**src/rtl/alu_muldiv_seq_if.sv**
```systemverilog
// Request/result bundle for the sequential multiply/divide unit.
// The pipeline side is the master; the HI/LO unit is the slave.
interface alu_muldiv_seq_if #(
    parameter int unsigned WIDTH = 32
) ();
    logic             start;
    logic [2:0]       op;
    logic [WIDTH-1:0] A;
    logic [WIDTH-1:0] B;
    logic             busy;
    logic             done;
    logic [WIDTH-1:0] HI;
    logic [WIDTH-1:0] LO;

    modport master (output start, op, A, B, input busy, done, HI, LO);
    modport slave  (input start, op, A, B, output busy, done, HI, LO);
endinterface

```
**src/rtl/alu_muldiv_seq.sv**
```systemverilog
// Iterative MULT/MULTU/DIV/DIVU unit with architectural HI/LO registers.
// Produces one result bit per cycle on unsigned magnitudes, then fixes signs in one extra cycle.
module alu_muldiv_seq #(
    parameter int unsigned WIDTH = 32,
    parameter int unsigned CNT_W = 6
) (
    input logic              clk,
    input logic              reset,
    alu_muldiv_seq_if.slave  bus
);

    localparam logic [2:0] OpMult  = 3'b000;
    localparam logic [2:0] OpMultu = 3'b001;
    localparam logic [2:0] OpDiv   = 3'b010;
    localparam logic [2:0] OpDivu  = 3'b011;
    localparam logic [2:0] OpMthi  = 3'b100;
    localparam logic [2:0] OpMtlo  = 3'b101;

    typedef enum logic [1:0] {StIdle, StCalc, StFix} state_e;

    state_e               state_q;
    logic [CNT_W-1:0]     cnt_q;
    logic [2*WIDTH-1:0]   acc_q;
    logic [WIDTH-1:0]     opb_q;
    logic                 is_div_q;
    logic                 neg_lo_q;
    logic                 neg_hi_q;
    logic                 div_zero_q;

    logic                 is_signed;
    logic                 a_neg;
    logic                 b_neg;
    logic [WIDTH-1:0]     a_mag;
    logic [WIDTH-1:0]     b_mag;
    logic [WIDTH:0]       mul_sum;
    logic [WIDTH:0]       div_tmp;
    logic [WIDTH:0]       div_diff;
    logic                 div_ge;
    logic [2*WIDTH-1:0]   acc_step;
    logic [2*WIDTH-1:0]   prod_fix;
    logic [WIDTH-1:0]     quo_fix;
    logic [WIDTH-1:0]     rem_fix;

    always_comb begin
        is_signed = (bus.op == OpMult) || (bus.op == OpDiv);
        a_neg     = is_signed && bus.A[WIDTH-1];
        b_neg     = is_signed && bus.B[WIDTH-1];
        a_mag     = a_neg ? -bus.A : bus.A;
        b_mag     = b_neg ? -bus.B : bus.B;
    end

    // Multiply: acc = {partial product, remaining multiplier bits}, shifted right each step.
    // Divide: acc = {partial remainder, dividend/quotient bits}, shifted left each step.
    always_comb begin
        mul_sum  = {1'b0, acc_q[2*WIDTH-1:WIDTH]} + {1'b0, (acc_q[0] ? opb_q : '0)};
        div_tmp  = {acc_q[2*WIDTH-1:WIDTH], acc_q[WIDTH-1]};
        div_diff = div_tmp - {1'b0, opb_q};
        div_ge   = ~div_diff[WIDTH];
        if (is_div_q) begin
            acc_step = {(div_ge ? div_diff[WIDTH-1:0] : div_tmp[WIDTH-1:0]),
                        acc_q[WIDTH-2:0], div_ge};
        end else begin
            acc_step = {mul_sum, acc_q[WIDTH-1:1]};
        end
    end

    // Overflow DIV needs no special case: |min|/1 = min unsigned, remainder 0, quotient sign +.
    always_comb begin
        prod_fix = neg_lo_q ? -acc_q : acc_q;
        quo_fix  = div_zero_q ? '1 :
                   (neg_lo_q ? -acc_q[WIDTH-1:0] : acc_q[WIDTH-1:0]);
        rem_fix  = neg_hi_q ? -acc_q[2*WIDTH-1:WIDTH] : acc_q[2*WIDTH-1:WIDTH];
    end

    always_ff @(posedge clk or posedge reset) begin
        if (reset) begin
            state_q    <= StIdle;
            cnt_q      <= '0;
            acc_q      <= '0;
            opb_q      <= '0;
            is_div_q   <= 1'b0;
            neg_lo_q   <= 1'b0;
            neg_hi_q   <= 1'b0;
            div_zero_q <= 1'b0;
            bus.busy   <= 1'b0;
            bus.done   <= 1'b0;
            bus.HI     <= '0;
            bus.LO     <= '0;
        end else begin
            bus.done <= 1'b0;
            unique case (state_q)
                StIdle: begin
                    if (bus.start) begin
                        case (bus.op)
                            OpMult, OpMultu, OpDiv, OpDivu: begin
                                state_q    <= StCalc;
                                bus.busy   <= 1'b1;
                                cnt_q      <= '0;
                                is_div_q   <= bus.op[1];
                                neg_lo_q   <= a_neg ^ b_neg;
                                neg_hi_q   <= a_neg;
                                div_zero_q <= bus.op[1] && (bus.B == '0);
                                opb_q      <= bus.op[1] ? b_mag : a_mag;
                                acc_q      <= {{WIDTH{1'b0}}, (bus.op[1] ? a_mag : b_mag)};
                            end
                            OpMthi:  bus.HI <= bus.A;
                            OpMtlo:  bus.LO <= bus.A;
                            default: ;
                        endcase
                    end
                end
                StCalc: begin
                    acc_q <= acc_step;
                    cnt_q <= cnt_q + 1'b1;
                    if (cnt_q == CNT_W'(WIDTH - 1)) begin
                        state_q <= StFix;
                    end
                end
                StFix: begin
                    if (is_div_q) begin
                        bus.HI <= rem_fix;
                        bus.LO <= quo_fix;
                    end else begin
                        bus.HI <= prod_fix[2*WIDTH-1:WIDTH];
                        bus.LO <= prod_fix[WIDTH-1:0];
                    end
                    state_q  <= StIdle;
                    cnt_q    <= '0;
                    bus.busy <= 1'b0;
                    bus.done <= 1'b1;
                end
                default: state_q <= StIdle;
            endcase
        end
    end

endmodule

```
**src/flat_wrapper.sv**
```systemverilog
// flat-port wrapper written by rule: the top's interface ports become plain ports
module alu_muldiv_seq_flat 
#(
    parameter int unsigned WIDTH = 32,
    parameter int unsigned CNT_W = 6
)
  (clk, reset, bus_start, bus_op, bus_A, bus_B, bus_busy, bus_done, bus_HI, bus_LO);
  alu_muldiv_seq_if #(.WIDTH(WIDTH)) bus_i ();
  input logic clk;
  input logic reset;
  input wire logic [$bits(bus_i.start)-1:0] bus_start;
  input wire logic [$bits(bus_i.op)-1:0] bus_op;
  input wire logic [$bits(bus_i.A)-1:0] bus_A;
  input wire logic [$bits(bus_i.B)-1:0] bus_B;
  output wire logic [$bits(bus_i.busy)-1:0] bus_busy;
  output wire logic [$bits(bus_i.done)-1:0] bus_done;
  output wire logic [$bits(bus_i.HI)-1:0] bus_HI;
  output wire logic [$bits(bus_i.LO)-1:0] bus_LO;
  assign bus_i.start = bus_start;
  assign bus_i.op = bus_op;
  assign bus_i.A = bus_A;
  assign bus_i.B = bus_B;
  assign bus_busy = bus_i.busy;
  assign bus_done = bus_i.done;
  assign bus_HI = bus_i.HI;
  assign bus_LO = bus_i.LO;
  alu_muldiv_seq #(.WIDTH(WIDTH), .CNT_W(CNT_W)) u_core (.clk(clk), .reset(reset), .bus(bus_i));
endmodule
```
**config.mk**
```make
export PLATFORM = asap7
export DESIGN_NAME = alu_muldiv_seq_flat
export DESIGN_NICKNAME = d
export VERILOG_FILES = /design/src/rtl/alu_muldiv_seq_if.sv /design/src/rtl/alu_muldiv_seq.sv /design/src/flat_wrapper.sv
export SDC_FILE = /design/constraint.sdc
export NUM_CORES = 1
export LEC_CHECK = 0
export BUFFER_PORTS_ARGS = -buffer_cell BUFx4_ASAP7_75t_R
export CAP_MARGIN = 5
export CORE_MARGIN = 1.5
export CORE_UTILIZATION = 63
export CORNER = TC
export CTS_BUF_LIST = BUFx16f_ASAP7_75t_R
export DETAILED_ROUTE_END_ITERATION = 10
export PLACE_DENSITY = 0.84
export SETUP_SLACK_MARGIN = 40.0
export SYNTH_ARGS = -nofsm -noshare
export SYNTH_HDL_FRONTEND = slang
export SYNTH_SLANG_ARGS = --single-unit
export TNS_END_PERCENT = 50
```
**constraint.sdc**
```tcl
# times in ps, capacitances in fF
create_clock -name clk -period 800 [get_ports clk]
set_input_delay 120 -clock clk [delete_from_list [all_inputs] [get_ports clk]]
set_output_delay 120 -clock clk [all_outputs]
set_load 10 [all_outputs]
```
======== After elaboration in Yosys (flattened, before gate mapping) ========
Index checks and enable logic that the tools add are counted.
word-level totals
  bits in registers ....................... 174
  bits of input ports ..................... 70
  word-level logic and storage cells ...... 86
operators by class
  add/sub/neg operators ................... 8
  equal/unequal tests ..................... 13
  multiplexer cells ....................... 33
  bitwise logic cells ..................... 2
  reductions and logical operators ........ 18
operators with widths
  kind                 count
  $mux 32              15
  $mux 64              4
  $neg 32->32          4
  $pmux 32 s2          2
  $pmux 64 s2          1
  $neg 64->64          1
  $add 32x32->33       1
  $sub 33x32->33       1
  $logic_not 32->1     1
  $reduce_and 3->1     7
  $pmux 6 s3           1
  $mux 6               2
  $ne 2x2->1 const B   4
  $add 6x1->6 const B  1
  $eq 3x2->1 const B   2
  $eq 3x3->1 const B   2
  $eq 6x5->1 const B   1
  $mux 2               3
  $pmux 2 s2           1
  $reduce_bool 2->1    2
  $reduce_or 4->1      1
  $eq 3x1->1 const B   1
  $logic_and 1x1->1    3
  $logic_not 3->1      1
  10 further kinds     12

======== Logic depth before layout (Yosys ltp) ========
Gate-level depths: netlist of the first run.
  word-level depth ........................ 8
  mapped depth ............................ 19
  depth with buffers taken out ............ 13

======== Worst setup path before layout of the first run ========
No wires, ideal clock.
  path kind ............................... reg2reg
  start ................................... register u_core.acc_q[0]
  end ..................................... register u_core.acc_q[63]
  arrival time ............................ 637.1 ps
  setup slack ............................. 144.1 ps
  cell stages (with the launch flop) ...... 20
  buffers on the path ..................... 7
  clock period less this slack ............ 655.9 ps
  path through ............................ DFFASRHQNx1 -> BUFx3 -> BUFx3 -> BUFx2 -> BUFx2 -> BUFx3 -> BUFx2 -> BUFx2 -> OR2x2 -> FAx1 -> INVx1 -> OA21x2 -> OR3x1 -> AO21x1 -> OA211x2 -> OA22x2 -> OAI21x1 -> AO32x1 -> AND4x1 -> OA22x2
between the ends
  longest elaborated chain between the ends .. 4
ends and longest elaborated chain
  item                      RTL line               RTL
  start: declaration        alu_muldiv_seq.sv:23   logic [2*WIDTH-1:0] acc_q;
  start signal: assignment  alu_muldiv_seq.sv:104  acc_q <= {{WIDTH{1'b0}}, (bus.op[1] ? a_mag : b_mag)};
  start signal: assignment  alu_muldiv_seq.sv:113  acc_q <= acc_step;
  $mux 32                   alu_muldiv_seq.sv:55   mul_sum = {1'b0, acc_q[2*WIDTH-1:WIDTH]} + {1'b0, (acc_q[0] ? opb_q : '0)};
  $add 32x32->33            alu_muldiv_seq.sv:55
  $mux 64                   alu_muldiv_seq.sv:59   if (is_div_q) begin
  $pmux 64 s2               alu_muldiv_seq.sv:91   unique case (state_q)
Every way passes these cells.
A chain may end at the register's enable or synchronous reset.

======== Worst setup path after layout of the first run ========
  start ................................... register u_core.acc_q[40]
  end ..................................... register u_core.acc_q[44]
between the ends
  longest elaborated chain between the ends .. 4
  elaborated cells between the ends (all ways) .. 5
  those cells by class .................... add/sub (2); mux (3)
ends and longest elaborated chain
  item             RTL line              RTL
  $sub 33x32->33   alu_muldiv_seq.sv:57  div_diff = div_tmp - {1'b0, opb_q};
  $mux 32          alu_muldiv_seq.sv:60  acc_step = {(div_ge ? div_diff[WIDTH-1:0] : div_tmp[WIDTH-1:0]),
  $mux 64 (*)      alu_muldiv_seq.sv:59
  $pmux 64 s2 (*)  alu_muldiv_seq.sv:91
Every way passes the cells marked *; elsewhere a longest branch is shown, timed or not.

==> results.sh, run 1 <==
export IMPL_slowest_delay_ps=117
export IMPL_worst_pin_slew_ps=270.9
export IMPL_grt_usage_pct=15.91
export IMPL_swShare_pct=45.87
export IMPL_stdcell_count=2577
export IMPL_intPower_w=0.001905
export IMPL_fp_row_count=77
export IMPL_hold_viol=0
export IMPL_ys_warn_count=1
export IMPL_grt_remaining_overflow=0
export IMPL_critPathMaxFanout=35
export IMPL_ys_seq_elements=174
export IMPL_wl_per_cell_um=3.082
export IMPL_syn_area_um2=278.7
export IMPL_htree_levels=4
export IMPL_first_global_vias=20050
export IMPL_syn_instance_count=2249
export IMPL_yosysSeqAreaShare_pct=23.66
export IMPL_start_kind="register"
export IMPL_fillCellCount=2295
export IMPL_rsz0062_at_grt="no"
export IMPL_relSlewSlack_pct=15.33
export IMPL_min_path_type="register to register"
export IMPL_cts_tree="built"
export IMPL_layout_drive_gt1_share_pct=40.78
export IMPL_avgSynthCellArea_um2=0.1239
export IMPL_final_cell_mix="AO21x1, XNOR2x2, INVx1"
export IMPL_die_h_um=24.03
export IMPL_dr_pass1_iters=5
export IMPL_grt_pass1_wl_um=11610
export IMPL_coreArea_um2=436.7
export IMPL_drtIter0Drc=742
export IMPL_clockBufferDepth=2
export IMPL_numPortBuffers=135
export IMPL_vias=23448
export IMPL_drc_errors=0
export IMPL_p_per_area_nw_per_um2=11700
export IMPL_hp_start="u_core.div_zero_q"
export IMPL_cts_sinks=174
export IMPL_rrSetupSlack_ps=212
export IMPL_final_common_cell="AO21x1"
export IMPL_clock_fmax_mhz=1700
export IMPL_status="finished, final reports clean"
export IMPL_finalCritPeriodShare_pct=73.55
export IMPL_timing_rr_start="u_core.acc_q[40]"
export IMPL_sequentialPowerShare_pct=20.5
export IMPL_gp_congestion=0.6608
export IMPL_via_per_inst=9.099
export IMPL_criticalPathCategory="register to register"
export IMPL_cts_setup_buffers=0
export IMPL_crit_path_cell_trace="INVx1 > OA211x2 > AO21x1 > AOI211x1 > AOI21x1 > OA211x2 > AO211x2 > AND3x1 > XNOR2x2 > AO222x2"
export IMPL_antennaDiodeCount=0
export IMPL_initial_utilization_pct=63.82
export IMPL_ctsResizeCount=0
export IMPL_grt_max_degree=89
export IMPL_switchingPower_w=0.001615
export IMPL_cp_startpoint="u_core.acc_q[40]"
export IMPL_critPathSlowestCell="DFFASRHQNx1"
export IMPL_crit_path_end_kind="register"
export IMPL_slew_viol_final=0
export IMPL_cts_made_buffers=17
export IMPL_post_route_min_period_ps=588.4
export IMPL_area_growth_pct=7.930
export IMPL_utilization_pct=68.88
export IMPL_crit_arrival_ps=645
export IMPL_setup_viol=0
export IMPL_die_area_um2=577.6
export IMPL_leakagePower_nw=224.5
export IMPL_p_clk_share_pct=8.2
export IMPL_final_antenna_net_count=0
export IMPL_finalWirelength_um=7942
export IMPL_clockRootBuffer="BUFx16f"
export IMPL_pwr_share_comb_pct=71.2
export IMPL_ios=136
export IMPL_finalClockSkew_ps=7.933
export IMPL_cts_clk_slew_worst_paths_ps=15
export IMPL_hold_buffers=0
export IMPL_nets=2482
export IMPL_p_total_w=0.003520
export IMPL_required_ps=857
export IMPL_max_vdd_ir_drop_v=0.005326
export IMPL_cpMostUsedCell="OA211x2"
export IMPL_dp_hpwl_um=5962
export IMPL_setup_tns_ps=0
export IMPL_placed_cells=2545
export IMPL_netlist_cell_type_count=42
export IMPL_clk_latency_ps=65
export IMPL_maxCapViolCount=0
export IMPL_die_w_um=24.03
## worst max-delay path: cells and delay by family, from the launching register on
kind / cells / cell delay [ps]
xor gates and xnor gates: 1 / 36
DFF: 1 / 117
buffers and inverters: 1 / 75
AOI/OAI and AO/OA: 7 / 281
and+or+nand+nor: 1 / 49
## worst paths after layout
kind | endpoint | cells past startpoint
min in group asynchronous | u_core.bus.HI[26] | 2
hold / removal | u_core.div_zero_q | 1
setup reg to reg | u_core.acc_q[44] | 10
hold reg to reg | u_core.div_zero_q | 1
max in group asynchronous | u_core.state_q[1] | 3
setup / recovery | u_core.acc_q[44] | 10
## sequential cells by signal, summed over array words and instances (netlist names)
name / count
u_core.neg_hi_q: 1
u_core.state_q: 2
u_core.bus.done: 1
u_core.div_zero_q: 1
u_core.cnt_q: 6
u_core.opb_q: 32
u_core.neg_lo_q: 1
u_core.is_div_q: 1
u_core.bus.LO: 32
u_core.acc_q: 64
u_core.bus.busy: 1
u_core.bus.HI: 32
## Yosys cell counts
| master | number | share of area, % |
|---|---|---|
| AND2x2 | 138 | 4.3 |
| AND3x1 | 86 | 2.7 |
| AND4x1 | 31 | 1.1 |
| AND5x1 | 15 | 0.63 |
| AND5x2 | 1 | 0.10 |
| AO211x2 | 5 | 0.42 |
| AO21x1 | 225 | 7.1 |
| AO221x1 | 27 | 1.4 |
| AO222x2 | 19 | 1.2 |
| AO22x1 | 12 | 0.56 |
| AO31x2 | 4 | 0.33 |
| AO32x1 | 20 | 0.84 |
| AOI211x1 | 9 | 0.56 |
| AOI21x1 | 55 | 2.3 |
| AOI221x1 | 5 | 0.37 |
| AOI22x1 | 4 | 0.21 |
| BUFx2 | 174 | 4.6 |
| BUFx3 | 7 | 0.22 |
| DFFASRHQNx1 | 174 | 24 |
| FAx1 | 2 | 0.15 |
| INVx1 | 182 | 2.9 |
| INVx2 | 1 | 0.021 |
| MAJx2 | 41 | 1.9 |
| NAND2x1 | 145 | 4.6 |
| NAND3x1 | 5 | 0.29 |
| NOR2x1 | 106 | 3.3 |
| NOR3x1 | 2 | 0.12 |
| OA211x2 | 118 | 4.9 |
| OA21x2 | 111 | 4.1 |
| OA222x2 | 6 | 0.38 |
| OA22x2 | 35 | 1.8 |
| OA31x2 | 5 | 0.39 |
| OA33x2 | 2 | 0.10 |
| OAI21x1 | 29 | 1.2 |
| OAI22x1 | 11 | 0.58 |
| OR2x2 | 59 | 1.9 |
| OR3x1 | 83 | 2.6 |
| OR4x1 | 26 | 0.95 |
| OR5x1 | 11 | 0.46 |
| TIEHIx1 | 1 | 0.016 |
| XNOR2x2 | 208 | 12 |
| XOR2x2 | 49 | 2.8 |
## power groups by stage
stage               Sequential, W  Clock [W]  Combinational (W)
global placement         0.000713          0            0.00244
floorplan                0.000540          0            0.00233
global route             0.000729   0.000298            0.00257
finish                   0.000723   0.000290            0.00251
detailed placement       0.000718          0            0.00247
CTS                      0.000713   0.000288            0.00248
## metal layers
| metal | part of all wire, % | routed length [µm] | track usage [%] |
|---|---|---|---|
| M2 | 29 | 2329 | 34.81 |
| M3 | 50 | 3971 | 32.85 |
| M4 | 16 | 1275 | 4.931 |
| M5 | 4.3 | 340 | 4.979 |
| M6 | 0.16 | 13 | 0.01046 |
| M7 | 0.14 | 11 | 0.1536 |
## cell families after synthesis
kind of cell             share of synthesized area, %
AO/OA/AOI/OAI                                   28.76
XOR/XNOR                                        14.79
adder cells (fa/ha/maj)                         2.077
buffers and inverters                           7.648
flip-flops                                      23.66
other                                         0.01569
AND/OR/NAND/NOR                                 23.05
## per-stage QoR
stage / setup WS (ps) / hold slack, ps / instance area, µm²
global placement: 234.0 / 58.74 / 292.8
CTS: 213.1 / 58.42 / 300.8
finish: 211.6 / 58.28 / 300.8
global route: 205.6 / 61.57 / 300.8
detailed placement: 224.7 / 58.66 / 293.0
floorplan: 144.1 / 56.71 / 286.3
## area by class of cell
type / count / area, µm² / share of cell area (%)
tap: 154 / 4.491 / 1.493
clock buffer: 17 / 5.453 / 1.813
inverter: 183 / 8.106 / 2.695
clock inverter: 15 / 2.420 / 0.8045
sequential: 174 / 65.96 / 21.93
multi-input combinational: 1710 / 191.4 / 63.63
tie: 174 / 7.611 / 2.530
timing repair buffer: 150 / 15.38 / 5.113
Power figures use the tool's default switching activity.
==> run 2: changes to the inputs <==
Clock period 800 ps to 560 ps, I/O delays scaled along.
==> results.sh, run 2 (synthesis results as in run 1) <==
export IMPL_via_per_inst=9.000
export IMPL_dp_hpwl_um=6135
export IMPL_required_ps=617
export IMPL_slowest_delay_ps=69
export IMPL_cts_sinks=174
export IMPL_leakagePower_nw=231.2
export IMPL_nets=2537
export IMPL_crit_path_end_kind="register"
export IMPL_layout_drive_gt1_share_pct=42.05
export IMPL_criticalPathCategory="register to register"
export IMPL_status="finished, final reports clean"
export IMPL_grt_remaining_overflow=0
export IMPL_placed_cell_area_um2=297.7
export IMPL_cts_tree="built"
export IMPL_finalCritPeriodShare_pct=91.91
export IMPL_die_area_um2=577.6
export IMPL_fin_area_um2=305.7
export IMPL_die_h_um=24.03
export IMPL_htree_levels=4
export IMPL_slew_viol_final=0
export IMPL_critPathMaxFanout=23
export IMPL_hold_viol=0
export IMPL_grt_usage_pct=15.99
export IMPL_start_kind="register"
export IMPL_gp_congestion=0.6553
export IMPL_final_antenna_net_count=0
export IMPL_critPathSlowestCell="DFFASRHQNx1"
export IMPL_clock_fmax_mhz=1943
export IMPL_timing_rr_start="u_core.opb_q[0]"
export IMPL_drtIter0Drc=723
export IMPL_die_w_um=24.03
export IMPL_clockBufferDepth=2
export IMPL_max_vdd_ir_drop_v=0.007754
export IMPL_largest_register="u_core.acc_q"
export IMPL_rsz0062_at_grt="yes"
export IMPL_fillCellCount=2217
export IMPL_coreArea_um2=436.7
export IMPL_cts_setup_buffers=0
export IMPL_vias=23687
export IMPL_numPortBuffers=135
export IMPL_ctsResizeCount=0
export IMPL_finalWirelength_um=7995
export IMPL_maxCapViolCount=0
export IMPL_final_setup_worst_slack_ps=45.30
export IMPL_crit_arrival_ps=572
export IMPL_final_cell_mix="AO21x1, XNOR2x2, INVx1"
export IMPL_min_path_type="input port to asynchronous set/reset pin"
export IMPL_drc_errors=0
export IMPL_grt_max_degree=96
export IMPL_cp_startpoint="u_core.opb_q[0]"
export IMPL_crit_path_cell_trace="INVx1 > AND2x2 > FAx1 > INVx1 > MAJx2 > AO21x1 > AO21x1 > AOI21x1 > OA211x2 > AO211x2 > BUFx6f > AND3x1 > XNOR2x2 > AO222x2"
export IMPL_largest_register_ffs=64
export IMPL_stdcell_count=2632
export IMPL_fp_row_count=77
export IMPL_wl_per_cell_um=3.038
export IMPL_cts_made_buffers=17
export IMPL_grt_pass1_wl_um=11630
export IMPL_hold_buffers=0
export IMPL_area_growth_pct=9.661
export IMPL_post_route_min_period_ps=514.7
export IMPL_clockRootBuffer="BUFx16f"
export IMPL_ios=136
export IMPL_final_common_cell="AO21x1"
export IMPL_p_total_w=0.005106
export IMPL_worst_pin_slew_ps=281.9
export IMPL_first_global_vias=20150
export IMPL_clk_latency_ps=68
export IMPL_finalClockSkew_ps=12.62
export IMPL_initial_utilization_pct=63.82
export IMPL_p_per_area_nw_per_um2=16700
export IMPL_placed_cells=2597
export IMPL_cts_clk_slew_worst_paths_ps=15
export IMPL_setup_viol=0
export IMPL_antennaDiodeCount=0
export IMPL_setup_tns_ps=0
export IMPL_dr_pass1_iters=4
export IMPL_relSlewSlack_pct=11.89
export IMPL_pre_cts_ws_ps=40.97
-- run 2: worst paths after layout --
check,endpoint,slack (ps),depth (start not counted)
worst max-delay path,u_core.acc_q[40],45,14
worst min-delay path,u_core.bus.HI[30],33,2
worst max register to register,u_core.acc_q[40],45,14
worst min register to register,u_core.div_zero_q,59,1
max in group asynchronous,u_core.cnt_q[3],355,3
min in group clk,u_core.bus.LO[4],59,2
-- run 2: through the flow --
| stage | utilization, % | hold WS [ps] |
|---|---|---|
| floorplan | - | 56.71 |
| global placement | 68.17 | 58.66 |
| detailed placement | 68.17 | 58.97 |
| CTS | 69.92 | 51.29 |
| global route | 69.99 | 27.59 |
| finish | 69.99 | 32.83 |
-- run 2: area by class of cell --
type	instances	area, µm²	area share (%)
tie cells	174	7.611	2.490
inverters	183	8.121	2.657
repair buffers	205	20.43	6.683
well taps	154	4.491	1.469
clock inverters	15	2.187	0.7155
multi-input cells	1710	191.4	62.62
clock buffers	17	5.453	1.784
flip-flops and latches	174	65.96	21.58
-- run 2: where the power goes --
group / switching (W) / leakage (nW) / total (W) / internal (W)
Sequential: 0.000270 / 30.3 / 0.000902 / 0.000632
Clock: 0.000187 / 10.7 / 0.000412 / 0.000225
Combinational: 0.00187 / 190 / 0.00379 / 0.00192
-- run 2: critical path: cells and delay by family (launching register included) --
kind                       cells  cell delay, ps
AOI/OAI and AO/OA              6             197
buffers and inverters          3              68
xor gates and xnor gates       1              35
DFF                            1              69
and+or+nand+nor                2              61
adders and majority gates      2              67
-- run 2: layer usage --
metal | vias up | global-route usage [%] | wire [µm]
M1 | 8149 | - | -
M2 | 12680 | 35.06 | 2259
M3 | 2510 | 33.79 | 4029
M4 | 346 | 4.224 | 1352
M5 | 2 | 4.727 | 350
M6 | 0 | 0 | 3
M7 | - | 0 | 0
